===== config.mk =====
export PLATFORM = ihp-sg13g2
export DESIGN_NAME = rf_wb_arbiter
export DESIGN_NICKNAME = d
export VERILOG_FILES = /design/src/rtl/rf_wb_arbiter.sv
export SDC_FILE = /design/constraint.sdc
export NUM_CORES = 1
export LEC_CHECK = 0
export ABC_AREA = 1
export BUFFER_PORTS_ARGS = -buffer_cell sg13g2_buf_2
export CAP_MARGIN = 40
export CELL_PAD_IN_SITES_DETAIL_PLACEMENT = 0
export CELL_PAD_IN_SITES_GLOBAL_PLACEMENT = 1
export CORE_ASPECT_RATIO = 0.5
export CORE_UTILIZATION = 39
export DETAILED_ROUTE_END_ITERATION = 6
export GPL_ROUTABILITY_DRIVEN = 0
export MAX_ROUTING_LAYER = Metal4
export PLACE_DENSITY = 0.81
export SYNTH_ARGS = -nofsm -noshare
export SYNTH_HDL_FRONTEND = slang
export SYNTH_SLANG_ARGS = --single-unit

===== constraint.sdc =====
create_clock -name clk_i -period 2.5 [get_ports clk_i]
set_clock_uncertainty 0.2 [all_clocks]
set_input_delay 0.125 -clock clk_i [delete_from_list [all_inputs] [get_ports clk_i]]
set_output_delay 0.125 -clock clk_i [all_outputs]
set_load 0.02 [all_outputs]

===== src/rtl/rf_wb_arbiter.sv =====
// Register-file write-port arbiter: round-robin between execute and load results, registered
// write-back stage, load-pending scoreboard with hazard detect. Optional bypass: RF_WB_BYPASS_EN.
module rf_wb_arbiter #(
  parameter int Width = 32,
  parameter int AW    = 5
) (
  input  logic             clk_i,
  input  logic             rst_i,
  input  logic             ex_valid_i,
  input  logic [AW-1:0]    ex_rd_i,
  input  logic [Width-1:0] ex_data_i,
  output logic             ex_ready_o,
  input  logic             ld_valid_i,
  input  logic [AW-1:0]    ld_rd_i,
  input  logic [Width-1:0] ld_data_i,
  output logic             ld_ready_o,
  input  logic             alloc_valid_i,
  input  logic [AW-1:0]    alloc_rd_i,
  output logic             alloc_ready_o,
  input  logic [AW-1:0]    ra_i,
  input  logic [AW-1:0]    rb_i,
  output logic             hazard_o,
  output logic             wen_o,
  output logic [AW-1:0]    rw_o,
  output logic [Width-1:0] busw_o,
  output logic             byp_a_o,
  output logic             byp_b_o,
  output logic [Width-1:0] byp_data_o
);
  localparam int NREG = 1 << AW;
  localparam logic SIDE_EX = 1'b0;
  localparam logic SIDE_LD = 1'b1;

  typedef struct packed {
    logic [AW-1:0]    rd;
    logic [Width-1:0] data;
  } wb_req_t;

  logic            rr;
  logic [NREG-1:0] pending;
  logic            gnt_ex, gnt_ld, gnt_any;
  wb_req_t         gnt_req;
  logic [NREG-1:0] set_mask, clr_mask;

  always_comb begin
    gnt_ld   = ld_valid_i & (~ex_valid_i | (rr == SIDE_LD));
    gnt_ex   = ex_valid_i & ~gnt_ld;
    gnt_any  = gnt_ld | gnt_ex;
    gnt_req  = gnt_ld ? '{rd: ld_rd_i, data: ld_data_i} : '{rd: ex_rd_i, data: ex_data_i};
    set_mask = '0;
    clr_mask = '0;
    if (alloc_valid_i && alloc_ready_o && alloc_rd_i != '0) set_mask[alloc_rd_i] = 1'b1;
    if (gnt_ld) clr_mask[ld_rd_i] = 1'b1;
  end

  assign ex_ready_o    = gnt_ex;
  assign ld_ready_o    = gnt_ld;
  assign alloc_ready_o = ~pending[alloc_rd_i];
  assign hazard_o      = ((ra_i != '0) & pending[ra_i]) | ((rb_i != '0) & pending[rb_i]);

  // Clear wins over set; the alloc_ready handshake already keeps them on different registers.
  always_ff @(posedge clk_i or posedge rst_i) begin
    if (rst_i) begin
      rr      <= SIDE_LD;
      pending <= '0;
      wen_o   <= 1'b0;
      rw_o    <= '0;
      busw_o  <= '0;
    end else begin
      if (ex_valid_i && ld_valid_i) rr <= ~rr;
      pending <= (pending | set_mask) & ~clr_mask;
      wen_o   <= gnt_any & (gnt_req.rd != '0);
      if (gnt_any) begin
        rw_o   <= gnt_req.rd;
        busw_o <= gnt_req.data;
      end
    end
  end

`ifdef RF_WB_BYPASS_EN
  assign byp_a_o    = wen_o & (rw_o == ra_i) & (ra_i != '0);
  assign byp_b_o    = wen_o & (rw_o == rb_i) & (rb_i != '0);
  assign byp_data_o = busw_o;
`else
  assign byp_a_o    = 1'b0;
  assign byp_b_o    = 1'b0;
  assign byp_data_o = '0;
`endif

endmodule


=== Word level (Yosys, flattened, before mapping) ===
Cells that the tools add are included.

* $lt $le $gt $ge: 6
* Mux-type cells: 13
* Bitwise operators: 15
* Reduce and logical (&&, ||, !) cells: 9

{| class="wikitable"
|+ Operators with widths
! kind !! number
|-
| 2-to-1 mux 32 bit || 2
|-
| 2-to-1 mux 37 bit || 1
|-
| bitwise AND 32 bit || 1
|-
| NOT 32 bit || 1
|-
| OR 32 bit || 1
|-
| < comparator 5 x 6 -> 1 bit (second input constant) || 4
|-
| nonzero test 5 bit || 4
|-
| binary-select mux 1 bit (select 5 bit) || 3
|-
| demux 1 bit (select 5 bit) || 2
|-
| greater-or-equal comparator 5 x 1 -> 1 bit (second input constant) || 2
|-
| bitwise AND 1 bit || 5
|-
| logical AND 1 bit || 5
|-
| 2-to-1 mux 1 bit || 5
|-
| NOT 1 bit || 4
|-
| OR 1 bit || 3
|}

* Register bits after elaboration: 71
* Input bits: 94
* Output and inout port bits: 76
* Logic and storage cells: 48

=== Logic depth before layout (Yosys ltp) ===
Gate-level depths: netlist (run 1).

* Word-level depth: 8
* Depth in mapped cells: 14
* Gate-level depth less buffers: 11

=== Least setup slack after synthesis (run 1) ===
No wires, ideal clock.

* Path type: in2reg
* Start point: input port alloc_rd_i[1]
* End point: register pending[2]
* Setup time: 123 ps
* Arrival time: 997 ps
* Required time: 2177 ps
* Setup slack: 1180 ps
* Stages: 13
* Path buffers: 3
* Path through: buf_16 > nor2_2 > buf_8 > nand2_2 > nand2_2 > nor2_2 > nor2b_1 > nor2_1 > nand2_2 > nor2_2 > buf_8 > nand4_1 > a21oi_1

* Word-level cells in the longest chain between the ends: 8
* Elaborated cells between the ends (all ways): 14
* Classes of those cells: order compare: 2; mux: 5; bitwise: 3; reduce/logical: 4

{| class="wikitable"
|+ Ends and longest elaborated chain
! element !! RTL line !! source
|-
| start, declared || 18 || <nowiki>input logic [AW-1:0] alloc_rd_i,</nowiki>
|-
| binary-select mux 1 bit (select 5 bit) || 58 || <nowiki>assign alloc_ready_o = ~pending[alloc_rd_i];</nowiki>
|-
| 2-to-1 mux 1 bit (implied by the code) || 58 ||
|-
| NOT 1 bit || 58 ||
|-
| net alloc_ready_o || 19 || <nowiki>output logic alloc_ready_o,</nowiki>
|-
| logical AND 1 bit (2 in series) || 52 || <nowiki>if (alloc_valid_i && alloc_ready_o && alloc_rd_i != '0) set_mask[alloc_rd_i] = 1'b1;</nowiki>
|-
| 2-to-1 mux 32 bit || 52 ||
|-
| OR 32 bit || 71 || <nowiki>pending <= (pending | set_mask) & ~clr_mask;</nowiki>
|-
| bitwise AND 32 bit || 71 ||
|-
| end signal, assigned || 71 ||
|-
| end, declared || 40 || <nowiki>logic [NREG-1:0] pending;</nowiki>
|}

The timed path passes the listed nets, and every way through them passes these cells. The select of a mux whose other input is x is not followed.
A chain may end at the register's enable or synchronous reset.

=== Final worst setup path (run 1) ===
* Start point: input port alloc_rd_i[2]
* End point: register pending[18]

* Word-level cells in the longest chain between the ends: 8
* Elaborated cells between the ends (all ways): 14
* Classes of those cells: order compare: 2; mux: 5; bitwise: 3; reduce/logical: 4

{| class="wikitable"
|+ Ends and longest elaborated chain
! element !! RTL line
|-
| parallel branches: the longest is 5 deep, another holds < comparator 5 x 6 -> 1 bit || --
|-
| 2-to-1 mux 32 bit * || 52
|-
| OR 32 bit * || 71
|-
| bitwise AND 32 bit * || 71
|}

Mark *: on every way between the ends. The select of a mux whose other input is x is not followed.

==> out/metrics.csv, run 1 <==
metric,value,unit
WL per Instance,26.4,um
row count,27,
"Distinct cells, synth",25,
die height,139,um
Hold Path Cell Cnt,4,
ys flop type,dfrbpq_1,
core area,21100,um2
Power Dens Cells,371,nW/um2
antenna cells,0,
max-slew violation count,0,
Slew Limit Headroom,81.8,%
First DRT Iteration DRCs,393,
RR Startpoint,pending[18],
fraction of layout cells with a size suffix above 1,22.4,%
Post-Synthesis Cell Area,8380,um2
DP HPWL,18400,um
Final setup viols,0,
GRT overflow,0,
TritonCTS buffer count,17,
Synth top area share,41.5,%
DRC violations left,0,
Worst Path Arrival,2330,ps
synth warn,1,
Worst-Margin Slew,456,ps
post-synthesis xor/xnor area fraction,0.173,%
CP bufs+invs,7,
Metal4 wire len,936,um
vias,5212,
most area-hungry cell type in the Yosys netlist,dfrbpq_1,
cells after synthesis,636,
"Clk Latency, worst-skew pair",300,ps
Vias/cell,5.78,
combinational family with the most area after synthesis,simple AND/OR/NAND/NOR gates,
Final Cycle Share,94.2,%
PnR worst setup slack,146,ps
Post-synth top cells,"nand2_1, nand3_1, dfrbpq_1, a21oi_1, buf_1",
Longest Clk Path Bufs,2,
Util after Layout,56.1,%
P&R area growth vs syn,41.4,%
"setup slack, reg-to-reg",270,ps
slowest CP cell,dlygate4sd3_1,
first-pass GRT wire length,37300,um
die area,33600,um2
mean area per synthesized cell,13.2,um2
max-fanout violation count,1,
worst path cell trace,dlygate4sd3_1 > buf_2 > inv_2 > nor3_2 > nor2b_1 > nor2_2 > nand2_2 > nor2_2 > buf_2 > buf_2 > nand4_1 > dlygate4sd3_1 > a21oi_1 > dlygate4sd3_1,
wl on Metal2,13000,um
Worst path max stage delay,410,ps
H-tree depth,4,
fill count,1187,
Peak Freq,425,MHz
final antenna-violating net count,0,
Setup TNS,0,ps
clock sink count,71,
Hold WC Path Type,input port to register,
CP Launch Type,input port,
DR WL Metal3,9930,um
I/O Pins,170,
final hold violation count,0,
Total Power,4.39,mW
Crit Path Class,input port to register,
WL final,23800,um
Leakage,669,nW
vias in the first global route,5501,
PortBufs,135,
DP Area,9520,um2
initial antenna violation count,0,
critical path's top delay family,buffers and inverters,
TritonCTS clock tree,done,
"flops & latches, synth",71,
critical path endpoint category,register,
Well Taps,0,
simple-gate share of the synthesized area,34.9,%
Worst Hold Slack,71.1,ps
Compound-Gate Fraction of Synth Area,10.5,%
minimum clock period,2350,ps
largest net degree at the start of global routing,17,
final std cells w/o fill,901,
Worst Hold End,pending[2],
GRT Resource Usage Total,13.2,%
most common cell in the netlist,nand2_1,
RR Endpoint,pending[18],
largest cells by area after synthesis,"dfrbpq_1, nand3_1, nand2_1, a21oi_1, buf_1",
Nets,988,
chip width,242,um
Placed Instances,786,
Crit path required time,2480,ps
number of max-cap violations,0,
Worst VDD drop,0.00939,V
Hold Startpoint,ld_rd_i[1],
sequential element share of the synthesized area,41.5,%
"Reg clk slew, reported paths",30,ps
multiplexer share of the synthesized area,0.650,%
Pre-antenna DRT Iters,4,
Initial Utilization,39.7,%
Root Buffer,buf_8,
post-route cell area,11800,um2
status,"finished, violations left",
R2R cell count,13,
failing checks,fanout limit,
pre-CTS setup slack,543,ps
RSZ-0062 raised after global routing,no,
Critical Path Fanout Max,6,
[cell type report]
| class | instances | area, um2 | share of cell area [%] |
|---|---|---|---|
| multi-input combinational | 439 | 3930 | 33.2 |
| clock inverter | 9 | 49.0 | 0.414 |
| tie | 34 | 247 | 2.08 |
| sequential | 71 | 3480 | 29.4 |
| inverter | 54 | 314 | 2.65 |
| clock buffer | 17 | 749 | 6.33 |
| timing repair buffer | 277 | 3070 | 25.9 |
[cell families (layout without fill, tap and decap cells)]
logic type	Yosys count	count (layout)
XOR/XNOR	1	1
AND/OR/NAND/NOR	340	340
buffers and inverters	125	357
AO/OA/AOI/OAI	95	95
other	1	34
flip-flops	71	71
multiplexers	3	3
[state kept, by name (all words and copies together) (netlist names)]
register,count
busw_o,32
pending,32
rw_o,5
rr,1
wen_o,1
[report_power, final]
group	switching, mW	internal, mW
registers	0.154	1.89
logic	0.515	0.466
clock network	0.403	0.967
[repair_timing]
action,4_1_cts,5_1_grt
resized for setup,0,14
endpoints found under the hold margin,73,0
setup endpoints to repair,0,1
setup buffers,0,0
hold buffers,89,0
[worst register-to-register path: stages, from the launching register on]
cell and delay [ps]:
dfrbpq_1 230, nand2_1 60, nand2_1 70, nor2_1 60, nor2b_1 50, nor2_2 70, nand2_2 50, nor2_2 100
buf_2 130, buf_2 120, nand4_1 110, dlygate4sd3_1 410, a21oi_1 70, dlygate4sd3_1 380
[how the worst max path moves through the flow]
stage                   from          end  slack [ps]  cells after the start
6_report       alloc_rd_i[2]  pending[18]         150                     14
5_1_grt        alloc_rd_i[3]  pending[18]          40                     14
4_1_cts        alloc_rd_i[2]  pending[18]          10                     14
3_5_place_dp   alloc_rd_i[1]  pending[13]         540                     15
3_3_place_gp   alloc_rd_i[1]  pending[15]         630                     15
2_1_floorplan          rst_i    busw_o[0]         730                      1
[metal layers]
layer	GRT usage [%]	part of all wire (%)	up-vias
Metal3	14.5	42	151
Metal2	24.3	54	2423
Metal4	0.288	3.9	0
Metal5	-	0	-
Metal1	-	-	2638
[cell usage in the layout, fill, tap and decap left out, types with 16 or more instances in the layout]
master         netlist  routed
a21oi_1             67      67
nand2_1            105     105
dlygate4sd3_1        0      89
nor2_1              51      51
buf_1               61      48
nand2_2             19      19
tielo                1      34
inv_1               50      56
o21ai_1             20      20
buf_2                1     140
nand3_1             98      98
dfrbpq_1            71      71
buf_16               2      16
nand4_1             31      31
(Power assumes the default switching activity.)
==> run 2, diff against run 1 <==
ABC_AREA = not set   (was 1)
CORE_UTILIZATION = 35   (was 39)
PLACE_DENSITY = 0.73   (was 0.81)
==> run 2 against run 1 <==
- non-clock buffer count is 10 lower
- first-iteration DRC count is 19% lower
- register-to-register slack better by 60 ps
- worst hold slack worse by 15 ps
- power is 0.66% higher
- via count is 19% lower
- fmax is 3.8% higher
- critical path depth is 2 lower
- the run still ends with fanout limit unresolved
- utilization is 3.3 points lower
- critical path type unchanged
==> out/metrics.csv, run 2 <==
metric,value,unit
status,"finished, violations left",
cell mode on critical path,buf_1,
Final Cycle Share,90.7,%
max-slew violation count,0,
most area-hungry cell type in the Yosys netlist,dfrbpq_1,
Worst path max stage delay,370,ps
final antenna-violating net count,0,
Longest Clk Path Bufs,2,
most common cell in the netlist,nand2_1,
PortBufs,135,
Nets,815,
Root Buffer,buf_8,
slowest CP cell,dlygate4sd3_1,
Synth top area share,45.9,%
TritonCTS buffer count,17,
minimum clock period,2270,ps
Crit path required time,2480,ps
PnR worst setup slack,232,ps
Well Taps,0,
TritonCTS clock tree,done,
row count,27,
largest cells by area after synthesis,"dfrbpq_1, mux4_1, nand2_1, a21oi_1, buf_1",
Power Dens Cells,396,nW/um2
sequential element share of the synthesized area,45.9,%
H-tree depth,4,
I/O Pins,170,
top flop regs,"busw_o x32, pending x32, rw_o x5",
ys flop type,dfrbpq_1,
Pre-antenna DRT Iters,4,
clock sink count,71,
vias,4236,
most frequent cells in the layout,"buf_2, nand2_1, dlygate4sd3_1, dfrbpq_1, a21oi_1",
vias in the first global route,4467,
"Distinct cells, synth",31,
critical path endpoint category,register,
initial antenna violation count,0,
Peak Freq,441,MHz
Final setup viols,0,
antenna cells,0,
GRT overflow,0,
Worst-Margin Slew,409,ps
first-pass GRT wire length,32100,um
die height,139,um
final hold violation count,0,
DP HPWL,16000,um
pre-CTS setup slack,653,ps
"Reg clk slew, reported paths",30,ps
CP Launch Type,input port,
Setup TNS,0,ps
Crit Path Class,input port to register,
Worst VDD drop,0.00713,V
WL per Instance,29.1,um
RSZ-0062 raised after global routing,no,
Post-synth top cells,"nand2_1, dfrbpq_1, buf_1, a21oi_1, a22oi_1",
DRC violations left,0,
CP bufs+invs,8,
Vias/cell,5.82,
Post-Synthesis Cell Area,7580,um2
max-fanout violation count,1,
Worst Path Arrival,2240,ps
fraction of layout cells with a size suffix above 1,21.7,%
Initial Utilization,35.8,%
synth warn,1,
largest net degree at the start of global routing,17,
"commonest non-fill, non-tap cell in the layout",buf_2,
number of max-cap violations,0,
failing checks,fanout limit,
Leakage,712,nW
WL final,21200,um
GRT Resource Usage Total,11.6,%
Slew Limit Headroom,83.7,%
First DRT Iteration DRCs,320,
"Clk Latency, worst-skew pair",300,ps
cells after synthesis,465,
Critical Path Fanout Max,8,
die area,33800,um2
Hold WC Path Type,input port to register,
critical path's top delay family,buffers and inverters,
chip width,243,um
worst path cell trace,dlygate4sd3_1 > buf_2 > and2_1 > nand2b_1 > inv_2 > buf_1 > buf_1 > buf_1 > buf_1 > a22oi_1 > nand2_1 > dlygate4sd3_1,
P&R area growth vs syn,47.3,%
mean area per synthesized cell,16.3,um2
"flops & latches, synth",71,
core area,21200,um2
[run 2: cell types whose count changed after synthesis, moves of 14 or more]
cell     delta
nand3_1    -95
nand4_1    -26
a21oi_1    -14
mux4_1     +21
nor2_1     -26
a22oi_1    +27
inv_1      -39
nand2_2    -18
[run 2: cell families after synthesis]
group,Yosys count,synth area share [%]
other,1,0.0958
DFF,71,45.9
xor gates and xnor gates,1,0.192
buffers and inverters,75,7.47
and+or+nand+nor,186,20.8
AOI/OAI and AO/OA,103,13.3
muxes,28,12.2
[run 2: through the flow]
step / util, % / std cells / instance area (um2) / hold slack [ps] / power, mW
floorplan: - / 498 / 7820 / 23.9 / 2.53
global placement: 41.6 / 607 / 8810 / 74.3 / 2.84
detailed placement: 41.6 / 607 / 8810 / 75.6 / 2.85
CTS: 52.7 / 728 / 11200 / 46.1 / 4.43
global route: 52.7 / 728 / 11200 / 72.0 / 4.61
finish: 52.7 / 728 / 11200 / 55.8 / 4.42
[run 2: what timing repair did]
| action | CTS | global route |
|---|---|---|
| setup endpoints to repair | 0 | 0 |
| resized for setup | 0 | 0 |
| hold endpoints to repair | 70 | 0 |
| hold buffers | 95 | 0 |
| setup buffers | 0 | 0 |
[run 2: worst paths after layout]
path | startpoint | depth (start not counted) | slack, ps | endpoint
max | ex_valid_i | 12 | 230 | busw_o[11]
min | ld_valid_i | 6 | 60 | pending[20]
max reg2reg | rr | 10 | 330 | busw_o[11]
min reg2reg | pending[0] | 2 | 80 | pending[0]
max in group asynchronous | rst_i | 6 | 1100 | busw_o[4]
min in group asynchronous | rst_i | 3 | 330 | pending[8]
[run 2: report_power, final]
group | switching (mW) | internal [mW]
Combinational | 0.431 | 0.538
Sequential | 0.187 | 1.90
Clock | 0.401 | 0.967
Total | 1.02 | 3.40
[run 2: final cells by class]
class	count	area, um2
fill	1201	10000
multi-input combinational	318	3530
sequential	71	3480
timing repair buffer	267	3050
clock buffer	17	749
tie	34	247
inverter	12	67.1
clock inverter	9	49.0
[run 2: metal layers]
metal / routed length (um) / vias up / GRT usage (%)
Metal4: 532 / 0 / 0.0779
Metal3: 8550 / 98 / 12.2
Metal1: - / 2175 / -
Metal2: 12100 / 1963 / 22.3
Metal5: 0 / - / -
[run 2: worst min-delay path, delay by kind of cell]
family                 cells  cell delay (ps)
AO/OA/AOI/OAI              1               40
buffers and inverters      2              110
AND/OR/NAND/NOR            3              220
==> run 3, diff against run 2 <==
PLACE_DENSITY = 0.76   (was 0.73)
clock period = 1.9 ns   (was 2.5 ns; I/O delays follow)
==> run 3 against run 2 <==
- the run still ends with fanout limit unresolved
- non-clock buffer count increased by 10
- clock-buffer cell count unchanged
- power up 31%
- flip-flop and latch count unchanged
- final area up 0.55%
- via count up 0.76%
- die area stayed put
- clock power grew 31%
- setup slack worse by 130 ps
- global-route usage fell by 0.33 points
- critical endpoint is now alloc_ready_o
- largest cell class unchanged
==> out/metrics.csv, run 3 (synthesis results as in run 2) <==
metric,value,unit
Clock power frac,31.0,%
TritonCTS buffer count,17,
DRC violations left,0,
Vias/cell,5.78,
"commonest non-fill, non-tap cell in the layout",buf_2,
"Clk Latency, worst-skew pair",290,ps
Crit path required time,1600,ps
worst setup path startpoint,alloc_rd_i[4],
chip width,243,um
GRT Resource Usage Total,11.2,%
Nets,825,
Setup TNS,0,ps
fraction of layout cells with a size suffix above 1,22.2,%
vias in the first global route,4537,
DP HPWL,15700,um
Leakage,717,nW
Critical Path Fanout Max,7,
max-fanout violation count,1,
RR Startpoint,rr,
Cell Int Power,4.45,mW
final std cells w/o fill,738,
Root Buffer,buf_8,
Worst Path Arrival,1500,ps
final antenna-violating net count,0,
vias,4268,
clock sink count,71,
Initial Utilization,35.8,%
GRT overflow,0,
RR Endpoint,busw_o[10],
CP Launch Type,input port,
number of max-cap violations,0,
Power Dens Cells,515,nW/um2
Peak Freq,557,MHz
WL final,20800,um
core area,21200,um2
P&R area growth vs syn,48.1,%
PortBufs,135,
"setup slack, reg-to-reg",160,ps
most frequent cells in the layout,"buf_2, nand2_1, dlygate4sd3_1, dfrbpq_1, a21oi_1",
RSZ-0062 raised after global routing,no,
Longest Clk Path Bufs,2,
H-tree depth,4,
Pre-antenna DRT Iters,4,
Final Cycle Share,94.5,%
status,"finished, violations left",
critical path endpoint category,primary output,
initial antenna violation count,0,
Seq pwr share,47.2,%
die area,33800,um2
Worst-Margin Slew,443,ps
PnR worst setup slack,104,ps
Worst setup endpoint,alloc_ready_o,
minimum clock period,1800,ps
largest net degree at the start of global routing,17,
die height,139,um
Final setup viols,0,
"Reg clk slew, reported paths",30,ps
row count,27,
first-pass GRT wire length,31600,um
Crit Path Class,input port to primary output,
final hold violation count,0,
antenna cells,0,
switching share of power,22.9,%
top flop regs,"busw_o x32, pending x32, rw_o x5",
Net Switching,1.33,mW
Worst VDD drop,0.00803,V
combinational fraction of design power,21.8,%
pre-CTS setup slack,249,ps
Well Taps,0,
max-slew violation count,0,
failing checks,fanout limit,
TritonCTS clock tree,done,
Slew Limit Headroom,82.3,%
Hold WC Path Type,input port to async pin,
R2R cell count,9,
Placed Instances,616,
WL per Instance,28.2,um
First DRT Iteration DRCs,336,
I/O Pins,170,
==> run 3: cell count changes in the layout (fill, tap and decap cells not counted) <==
cell / previous run / this run
buf_8: 1 / 2
dlygate4sd3_1: 95 / 91
buf_2: 136 / 141
buf_1: 36 / 44
==> run 3: power by group through the flow <==
stage / clock network [mW] / logic [mW] / registers (mW)
6_report: 1.79 / 1.26 / 2.73
5_1_grt: 1.88 / 1.37 / 2.77
4_1_cts: 1.81 / 1.23 / 2.73
3_5_place_dp: 0 / 1.01 / 2.74
3_3_place_gp: 0 / 1.00 / 2.75
2_1_floorplan: 0 / 0.604 / 2.73
==> run 3: stage by stage <==
stage               area [um2]  total power, mW  hold WS, ps  utilization (%)
finish                   11200             5.78         10.1             53.0
detailed placement        8900             3.76         62.0             42.0
floorplan                 7820             3.33        -6.12                -
global placement          8900             3.75         59.2             42.0
CTS                      11200             5.77         12.5             52.8
global route             11200             6.02         37.2             53.0
==> run 3: final cells by class <==
| type | instances | area (um2) |
|---|---|---|
| Inverter | 12 | 67.1 |
| Multi-Input combinational cell | 318 | 3530 |
| Timing Repair Buffer | 277 | 3110 |
| Sequential cell | 71 | 3480 |
| Clock buffer | 17 | 749 |
| Clock inverter | 9 | 49.0 |
| Tie cell | 34 | 247 |
| Fill cell | 1160 | 9940 |
==> run 3: per-layer routing <==
| layer | part of all wire (%) | vias to the layer above | routed length [um] | track usage (%) |
|---|---|---|---|---|
| Metal5 | 0 | - | 0 | - |
| Metal4 | 2.7 | 0 | 571 | 0.234 |
| Metal3 | 42 | 83 | 8790 | 12.4 |
| Metal2 | 55 | 1992 | 11500 | 20.7 |
| Metal1 | - | 2193 | - | - |
==> run 3: how the worst min path moves through the flow <==
stage | startpoint | to | cells after the start
2_1_floorplan | ex_data_i[0] | busw_o[0] | 2
3_3_place_gp | ex_data_i[8] | busw_o[8] | 3
3_5_place_dp | ex_data_i[18] | busw_o[18] | 3
4_1_cts | rst_i | pending[2] | 2
5_1_grt | rst_i | pending[6] | 2
6_report | rst_i | pending[6] | 2
==> run 3: what timing repair did <==
item                                    4_1_cts  5_1_grt
resized for setup                             0        3
setup buffers                                 0        5
hold buffers                                 91        0
endpoints found under the setup margin        0        9
endpoints found under the hold margin        70        0
==> run 3: critical path, cell delays in order <==
cell,delay (ps)
dlygate4sd3_1,340
buf_2,90
buf_1,140
nand3b_1,140
nor2b_1,70
nor4_2,290
nand2_2,180
inv_1,60
buf_2,100
